===== src/rtl/sum_splitter_pkg.sv =====
// rtl/sum_splitter_pkg.sv - shared widths, saturation marker and FSM encoding for sum_splitter
package sum_split_pkg;

  localparam int SUM_W   = 16;
  localparam int CHUNK_W = 8;
  localparam logic [SUM_W-1:0] SAT_MARK = 16'hFFFF;

  typedef enum logic {
    IDLE  = 1'b0,
    DRAIN = 1'b1
  } state_t;

endpackage


===== src/rtl/sum_splitter_if.sv =====
// rtl/sum_splitter_if.sv - load/output handshake bundle; beat_cnt present under SUM_SPLITTER_BEAT_CNT_EN
interface sum_splitter_if;
  import sum_split_pkg::*;

  logic               load_valid;
  logic               load_ready;
  logic [SUM_W-1:0]   total;
  logic               out_valid;
  logic               out_ready;
  logic [CHUNK_W-1:0] out_data;
  logic               out_last;
  logic               sat;
`ifdef SUM_SPLITTER_BEAT_CNT_EN
  logic [SUM_W-1:0]   beat_cnt;

  modport master (
    output load_valid, total, out_ready,
    input  load_ready, out_valid, out_data, out_last, sat, beat_cnt
  );
  modport slave (
    input  load_valid, total, out_ready,
    output load_ready, out_valid, out_data, out_last, sat, beat_cnt
  );
`else
  modport master (
    output load_valid, total, out_ready,
    input  load_ready, out_valid, out_data, out_last, sat
  );
  modport slave (
    input  load_valid, total, out_ready,
    output load_ready, out_valid, out_data, out_last, sat
  );
`endif
endinterface


===== src/rtl/sum_splitter_chunk_calc.sv =====
// rtl/sum_splitter_chunk_calc.sv - combinational min(residual, MAX_CHUNK) and final-chunk flag
module split_chunk_calc
  import sum_split_pkg::*;
#(
  parameter int MAX_CHUNK = 255
) (
  input  logic [SUM_W-1:0]   residual,
  output logic [CHUNK_W-1:0] chunk_data,
  output logic               chunk_last
);

  localparam logic [SUM_W-1:0]   MAX_WIDE   = SUM_W'(MAX_CHUNK);
  localparam logic [CHUNK_W-1:0] MAX_NARROW = CHUNK_W'(MAX_CHUNK);

  // When the residual fits in one chunk its upper byte is zero, so truncation is exact.
  assign chunk_last = (residual <= MAX_WIDE);
  assign chunk_data = chunk_last ? residual[CHUNK_W-1:0] : MAX_NARROW;

endmodule


===== src/rtl/sum_splitter.sv =====
// rtl/sum_splitter.sv - splits a 16-bit total into chunks of at most MAX_CHUNK; optional SUM_SPLITTER_BEAT_CNT_EN beat counter
module sum_splitter
  import sum_split_pkg::*;
#(
  parameter int MAX_CHUNK = 255
) (
  input  logic          clk,
  input  logic          rst_n,
  sum_splitter_if.slave bus
);

  state_t             state;
  logic [SUM_W-1:0]   residual;
  logic               sat_q;
  logic [CHUNK_W-1:0] chunk_data;
  logic               chunk_last;

  split_chunk_calc #(
    .MAX_CHUNK (MAX_CHUNK)
  ) u_chunk_calc (
    .residual   (residual),
    .chunk_data (chunk_data),
    .chunk_last (chunk_last)
  );

  // Chunk never exceeds the residual, so this subtraction cannot wrap.
  always_ff @(posedge clk or negedge rst_n) begin
    if (!rst_n) begin
      state    <= IDLE;
      residual <= '0;
      sat_q    <= 1'b0;
    end else begin
      case (state)
        IDLE: begin
          if (bus.load_valid) begin
            residual <= bus.total;
            sat_q    <= (bus.total == SAT_MARK);
            state    <= DRAIN;
          end
        end
        DRAIN: begin
          if (bus.out_ready) begin
            residual <= residual - {{(SUM_W-CHUNK_W){1'b0}}, chunk_data};
            if (chunk_last) state <= IDLE;
          end
        end
        default: state <= IDLE;
      endcase
    end
  end

  assign bus.load_ready = (state == IDLE);
  assign bus.out_valid  = (state == DRAIN);
  assign bus.out_data   = (state == DRAIN) ? chunk_data : '0;
  assign bus.out_last   = (state == DRAIN) && chunk_last;
  assign bus.sat        = sat_q;

`ifdef SUM_SPLITTER_BEAT_CNT_EN
  logic [SUM_W-1:0] beat_cnt_q;

  always_ff @(posedge clk or negedge rst_n) begin
    if (!rst_n) begin
      beat_cnt_q <= '0;
    end else if (state == IDLE && bus.load_valid) begin
      beat_cnt_q <= '0;
    end else if (state == DRAIN && bus.out_ready) begin
      beat_cnt_q <= beat_cnt_q + 1'b1;
    end
  end

  assign bus.beat_cnt = beat_cnt_q;
`endif

endmodule


===== src/flat_wrapper.sv =====
// flat-port wrapper written by rule: the top's interface ports become plain ports
module sum_splitter_flat import sum_split_pkg::*;
#(
  parameter int MAX_CHUNK = 255
)
  (clk, rst_n, bus_load_valid, bus_total, bus_out_ready, bus_load_ready, bus_out_valid, bus_out_data, bus_out_last, bus_sat);
  sum_splitter_if bus_i ();
  input  logic clk;
  input  logic rst_n;
  input wire logic [$bits(bus_i.load_valid)-1:0] bus_load_valid;
  input wire logic [$bits(bus_i.total)-1:0] bus_total;
  input wire logic [$bits(bus_i.out_ready)-1:0] bus_out_ready;
  output wire logic [$bits(bus_i.load_ready)-1:0] bus_load_ready;
  output wire logic [$bits(bus_i.out_valid)-1:0] bus_out_valid;
  output wire logic [$bits(bus_i.out_data)-1:0] bus_out_data;
  output wire logic [$bits(bus_i.out_last)-1:0] bus_out_last;
  output wire logic [$bits(bus_i.sat)-1:0] bus_sat;
  assign bus_i.load_valid = bus_load_valid;
  assign bus_i.total = bus_total;
  assign bus_i.out_ready = bus_out_ready;
  assign bus_load_ready = bus_i.load_ready;
  assign bus_out_valid = bus_i.out_valid;
  assign bus_out_data = bus_i.out_data;
  assign bus_out_last = bus_i.out_last;
  assign bus_sat = bus_i.sat;
  sum_splitter #(.MAX_CHUNK(MAX_CHUNK)) u_core (.clk(clk), .rst_n(rst_n), .bus(bus_i));
endmodule

===== config.mk =====
export PLATFORM = ihp-sg13g2
export DESIGN_NAME = sum_splitter_flat
export DESIGN_NICKNAME = d
export VERILOG_FILES = /design/src/rtl/sum_splitter_pkg.sv /design/src/rtl/sum_splitter_if.sv /design/src/rtl/sum_splitter_chunk_calc.sv /design/src/rtl/sum_splitter.sv /design/src/flat_wrapper.sv
export SDC_FILE = /design/constraint.sdc
export NUM_CORES = 1
export LEC_CHECK = 0
export BUFFER_PORTS_ARGS = -buffer_cell sg13g2_buf_2
export CAP_MARGIN = 20
export CORE_MARGIN = 22
export CORE_UTILIZATION = 35
export CTS_BUF_LIST = sg13g2_buf_4 sg13g2_buf_8
export CTS_CLUSTER_SIZE = 7
export DETAILED_ROUTE_END_ITERATION = 10
export MAX_ROUTING_LAYER = Metal4
export PLACE_DENSITY = 0.6
export SETUP_SLACK_MARGIN = 0.05
export SLEW_MARGIN = 5
export SYNTH_ARGS = -nofsm -noshare
export SYNTH_HDL_FRONTEND = slang
export SYNTH_SLANG_ARGS = --single-unit

===== constraint.sdc =====
create_clock -name clk -period 1.2 [get_ports clk]
set_input_delay 0.18 -clock clk [delete_from_list [all_inputs] [get_ports clk]]
set_output_delay 0.18 -clock clk [all_outputs]
set_load 0.005 [all_outputs]

==> flow_summary.yaml, run 1 <==
layout:
  finish.net_count: 253
  fillers: 430
  final_cells: 233
  drive_above_1_share_pct: 24.0
  antennaDiodeCount: 0
  fin_util_pct: 45.4
  syn_to_final_growth_pct: 26.0
setup_path:
  worstPathMaxFanout: 8
  cp-end-kind: "output pin"
  start_kind: "flip-flop"
  cp.arrival_ns: 0.98
  crit_type: "flip-flop to output pin"
  worstPathRequired_ns: 1.02
global_routing:
  use_metal4_pct: 0
  metal3_usage_pct: 8.74
  grt_usage_pct: 7.18
  gr-max-usage-layer: "Metal2"
  grt_max_degree: 9
  grt_antenna_before_repair: 0
  metal2_usage_pct: 12.3
  grt_pass1_wl_um: 8910
  grt_overflow: 0
  grt_pass1_vias: 1423
cts:
  cts_tree: "built"
  cts_made_buffers: 5
  cts_hold_buf: 0
  insertion_delay_ns: 0.19
  cts_root_buf: "buf_4"
  cts_buffer_depth: 2
  cts.sink_count: 18
  htreeDepth: 2
  clk_pin_slew_ns: 0.04
drt:
  routed-via-count: 1380
  post_drt_wl_per_cell_um: 24.7
  first_pass_iters: 4
  remaining_drc_errors: 0
  first_iter_violations: 104
  finalWirelength_um: 5760
  viasPerCell: 5.92
  antenna_left: 0
pwr:
  p_total_mw: 2.63
  irDropWorstVdd_mv: 11.5
  leakage_nw: 229
  power_density_mw_per_mm2: 898
placement:
  dp_slack_ns: 0.0298
  dp_hpwl_um: 4500
  place.port_buffers: 31
  gp_congestion: 0.655
  dpl.cell_count: 219
synth:
  synth_cell_type_count: 28
  synth_seq_cells: 18
  synth_area_mm2: 0.00232
  synth_nets: 190
  syn_avg_cell_area_um2: 13.7
  yosysWarnings: 1
  synthDominantCellAreaShare_pct: 38.0
  ys_top_cells_by_area: "dfrbpq_1 38%, o21ai_1 11%, a21oi_1 5.9%, nand2_1 5.3%, mux2_1 4.7%"
  syn_inst: 170
  seq_area_frac_synth_pct: 38.0
  synth_top_area_cell: "dfrbpq_1"
floorplan:
  nWellTaps: 0
  ioPinCount: 32
  die_area_mm2: 0.0157
  fp.dieH_um: 125
  start_util_pct: 36.0
  die_x_um: 125
  core-area_mm2: 0.00644
  rows: 21
sta:
  drv_fanout: 0
  finalMaxSlewViolations: 0
  fmax_mhz: 863
  fin_worst_skew_ns: 0.000757
  slew_headroom_pct: 89.5
  fin_crit_ns: 1.16
  rsz0062_at_grt: "true"
  tightestPinTransition_ns: 0.263
  hold_viol: 0
  worst_hold_slack_ns: 0.176
  layout_setup_ws_ns: 0.0411
  setup_viol: 0
  period_share_pct: 96.6
flow_run:
  max_cap_violations: 0
run_status:
  status: "finished, final reports clean"
worst_hold_path:
  hold_class: "primary input to async pin"
==> cells in the final DEF (no fill, tap or decap), drive strengths merged <==
cell / synthesis / routed
buf: 10 / 71
o21ai: 29 / 29
inv: 16 / 18
dfrbpq: 18 / 18
nand2: 17 / 17
a21oi: 15 / 15
nor2: 10 / 10
a22oi: 6 / 6
mux2: 6 / 6
nand4: 6 / 6
nor3: 5 / 5
and3: 4 / 4
nand3: 4 / 4
nor2b: 3 / 3
and2: 3 / 3
xor2: 3 / 3
nor4: 3 / 3
and4: 3 / 3
nand2b: 2 / 2
or2: 2 / 2
a221oi: 2 / 2
xnor2: 2 / 2
nand3b: 1 / 1
==> state kept, by name, indices dropped and copies added (netlist names) <==
register and count:
u_core.bus.out_valid 1, u_core.bus.sat 1, u_core.residual 16
==> cell usage after synthesis <==
cell	count
a21oi_1	15
a221oi_1	2
a22oi_1	6
and2_1	3
and3_1	4
and4_1	2
and4_2	1
buf_1	5
buf_2	4
buf_4	1
dfrbpq_1	18
inv_1	16
mux2_1	6
nand2_1	17
nand2b_1	2
nand3_1	4
nand3b_1	1
nand4_1	6
nor2_1	9
nor2_2	1
nor2b_1	3
nor3_1	5
nor4_1	2
nor4_2	1
o21ai_1	29
or2_1	2
xnor2_1	2
xor2_1	3
==> power by group <==
| part | total [mW] | internal [mW] | switching [mW] |
|---|---|---|---|
| Clock | 0.301 | 0.158 | 0.143 |
| Combinational | 1.03 | 0.469 | 0.564 |
| Sequential | 1.29 | 1.18 | 0.115 |
==> critical path, stage by stage, from the launching register on <==
cell and delay [ns]:
dfrbpq_2 0.19, nor4_2 0.18, nand2_2 0.11, buf_8 0.11, o21ai_1 0.08, inv_1 0.04, buf_2 0.07
==> logic make-up after synthesis <==
family | synth area share, %
AOI/OAI and AO/OA | 21.3
xor gates and xnor gates | 3.13
buffers and inverters | 7.51
DFF | 38.0
muxes | 4.69
and+or+nand+nor | 25.4
==> worst paths after layout <==
kind | start | endpoint | slack (ns) | cells past startpoint
max | u_core.residual[10]$_DFFE_PN0P_ | bus_out_data[0] | 0.04 | 6
min | rst_n | u_core.residual[10]$_DFFE_PN0P_ | 0.18 | 1
max reg2reg | u_core.residual[10]$_DFFE_PN0P_ | u_core.residual[12]$_DFFE_PN0P_ | 0.07 | 6
min reg2reg | u_core.residual[9]$_DFFE_PN0P_ | u_core.residual[9]$_DFFE_PN0P_ | 0.31 | 2
max in group asynchronous | rst_n | u_core.residual[5]$_DFFE_PN0P_ | 0.70 | 2
min in group clk | bus_total[12] | u_core.residual[12]$_DFFE_PN0P_ | 0.19 | 3
==> area by class of cell <==
cell class                 count  area [um^2]  area share, %
clock inverter                 2         10.9          0.372
clock buffer                   5         72.6           2.48
sequential                    18          893           30.5
multi-input combinational    126         1280           43.9
inverter                      16         87.1           2.98
timing repair buffer          66          577           19.7
==> timing repair <==
item                                    CTS  global route
resized for setup                         9             7
pin swaps                                 4             4
setup buffers                             5             2
endpoints found under the setup margin   11            17
gates cloned                              0             0
==> stage by stage <==
step | instance area (um^2) | TNS (ns)
after floorplan | 2320 | 0
after global placement | 2740 | 0
after detailed placement | 2740 | 0
after CTS | 2900 | 0
after global routing | 2920 | -0.349
final | 2920 | 0
==> layer usage <==
metal	up-vias	part of all wire, %	routed length [um]
Metal5	-	0	0
Metal4	0	2.0	118
Metal3	25	46	2680
Metal2	615	51	2960
Metal1	740	-	-
No activity file was read; power rests on OpenSTA's default activity.
==> run 2, diff against run 1 <==
Settings changed: SETUP_SLACK_MARGIN 0.05 to 0.3.
==> run 2 against run 1 <==
- the flow now finishes with violations (setup timing)
- highest routed layer unchanged
- largest cell class unchanged
- routed wire length increased by 6.7%
- critical path depth unchanged
- sequential cell count stayed put
- cell count grew 5.6%
- sequential power up 5%
- via count is 7.5% higher
- die area is the same
==> flow_summary.yaml, run 2 (synthesis results as in run 1) <==
floorplan:
  rows: 21
  start_util_pct: 36.0
  die_area_mm2: 0.0157
  fp.dieH_um: 125
  ioPinCount: 32
  core-area_mm2: 0.00644
  nWellTaps: 0
  die_x_um: 125
drt:
  first_pass_iters: 4
  first_iter_violations: 69
  remaining_drc_errors: 0
  antenna_left: 0
  finalWirelength_um: 6140
  routed-via-count: 1483
  viasPerCell: 6.03
  post_drt_wl_per_cell_um: 25.0
cts:
  cts.sink_count: 18
  cts_made_buffers: 5
  cts_tree: "built"
  cts_root_buf: "buf_4"
  htreeDepth: 2
  cts_buffer_depth: 2
  insertion_delay_ns: 0.19
  clk_pin_slew_ns: 0.04
setup_path:
  cp_num_buf_inv: 3
  cp_slowest_stage_delay_ns: 0.20
  start_kind: "flip-flop"
  critPathSlowestCell: "dfrbpq_2"
  cp.arrival_ns: 1.03
  worstPathRequired_ns: 1.02
  cp-end-kind: "output pin"
  crit_type: "flip-flop to output pin"
  worstPathMaxFanout: 4
  crit_family: "simple AND/OR/NAND/NOR gates"
  path_cells: "nor4_2 -> nand2_2 -> buf_2 -> o21ai_1 -> inv_1 -> buf_2"
  crit_path_frequent_cell: "buf_2"
pwr:
  p_total_mw: 2.80
  clock_power_share_pct: 11.0
  seqPwrFrac_pct: 48.5
  leakage_nw: 218
  power_density_mw_per_mm2: 877
  irDropWorstVdd_mv: 5.25
  combPwrFrac_pct: 40.6
  p_int_mw: 1.90
  swShare_pct: 32.2
  p_switching_uw: 900
layout:
  syn_to_final_growth_pct: 37.4
  final_common_cell: "buf_2"
  finish.net_count: 266
  regMostFlops: "u_core.residual"
  antennaDiodeCount: 0
  mostFrequentLayoutCells: "40 x buf_2, 32 x buf_1, 29 x o21ai_1"
  fillers: 403
  drive_above_1_share_pct: 34.1
  largest_reg_flops: 16
sta:
  slew_headroom_pct: 90.3
  finalMaxSlewViolations: 0
  setup_viol: 4
  period_share_pct: 101
  drv_fanout: 0
  fin_crit_ns: 1.21
  layout_setup_ws_ns: -0.0119
  fin_worst_skew_ns: 0.00761
  hold_viol: 0
  tightestPinTransition_ns: 0.243
  rsz0062_at_grt: "true"
  fmax_mhz: 825
global_routing:
  grt_max_degree: 9
  grt_usage_pct: 7.49
  grt_pass1_wl_um: 9400
  grt_overflow: 0
  grt_pass1_vias: 1472
  grt_antenna_before_repair: 0
placement:
  dp_slack_ns: 0.0766
  gp_congestion: 0.616
  dp_hpwl_um: 4600
  place.port_buffers: 31
flow_run:
  max_cap_violations: 0
run_status:
  violations: "setup timing"
  status: "finished with violations"
worst_hold_path:
  hold_class: "primary input to flip-flop"
==> run 2: area by class of cell <==
| type | instances | area, um^2 | area share (%) |
|---|---|---|---|
| timing repair buffer | 79 | 751 | 23.6 |
| sequential | 18 | 900 | 28.2 |
| clock buffer | 5 | 72.6 | 2.28 |
| clock inverter | 2 | 10.9 | 0.341 |
| multi-input combinational | 126 | 1350 | 42.5 |
| inverter | 16 | 99.8 | 3.13 |
==> run 2: path summary, 6_finish.rpt <==
check,end,depth (start not counted),from,slack [ns]
setup reg to reg,u_core.residual[11]$_DFFE_PN0P_,9,u_core.residual[8]$_DFFE_PN0P_,0
hold / removal,u_core.residual[12]$_DFFE_PN0P_,3,bus_total[12],0.18
min in group asynchronous,u_core.residual[10]$_DFFE_PN0P_,1,rst_n,0.19
setup / recovery,bus_out_data[7],6,u_core.residual[8]$_DFFE_PN0P_,-0.01
max in group asynchronous,u_core.residual[1]$_DFFE_PN0P_,2,rst_n,0.69
hold reg to reg,u_core.bus.sat$_DFFE_PN0P_,1,u_core.bus.sat$_DFFE_PN0P_,0.32
==> run 2: repair_timing <==
action,CTS,global route
pin swaps,18,14
hold buffers,0,0
endpoints found under the hold margin,0,0
resized for setup,33,11
setup endpoints to repair,27,27
setup buffers,14,10
==> run 2: worst register-to-register path: stages, from the launching register on <==
cell and delay (ns):
dfrbpq_2 0.20, nor4_2 0.20, buf_1 0.11, buf_2 0.07
a22oi_1 0.11, buf_1 0.10, buf_1 0.06, nand4_1 0.05
xor2_1 0.12, o21ai_1 0.07
==> run 2: routing by layer <==
layer   wire, um  up-vias  global-route usage [%]  part of all wire (%)
Metal4       189        0                       0                   3.1
Metal1         -      767                       -                     -
Metal2      3480      681                    14.3                    57
Metal5         0        -                       -                     0
Metal3      2470       35                    7.97                    40
==> run 2: stage by stage <==
stage               area [um^2]  hold slack, ns  instances  setup TNS, ns  util, %
detailed placement         2710           0.311        215              0     42.2
CTS                        3040           0.171        236              0     47.2
global route               3190           0.188        246         -0.864     49.5
global placement           2710           0.307        215              0     42.2
floorplan                  2350           0.277        170              0        -
finish                     3190           0.177        246        -0.0404     49.5
==> run 2: power by group through the flow <==
stage / clock, mW / combinational, mW / sequential [mW]
global placement: 0 / 0.912 / 1.34
floorplan: 0 / 0.614 / 1.31
detailed placement: 0 / 0.910 / 1.35
CTS: 0.307 / 1.05 / 1.34
global route: 0.339 / 1.26 / 1.38
finish: 0.307 / 1.13 / 1.36
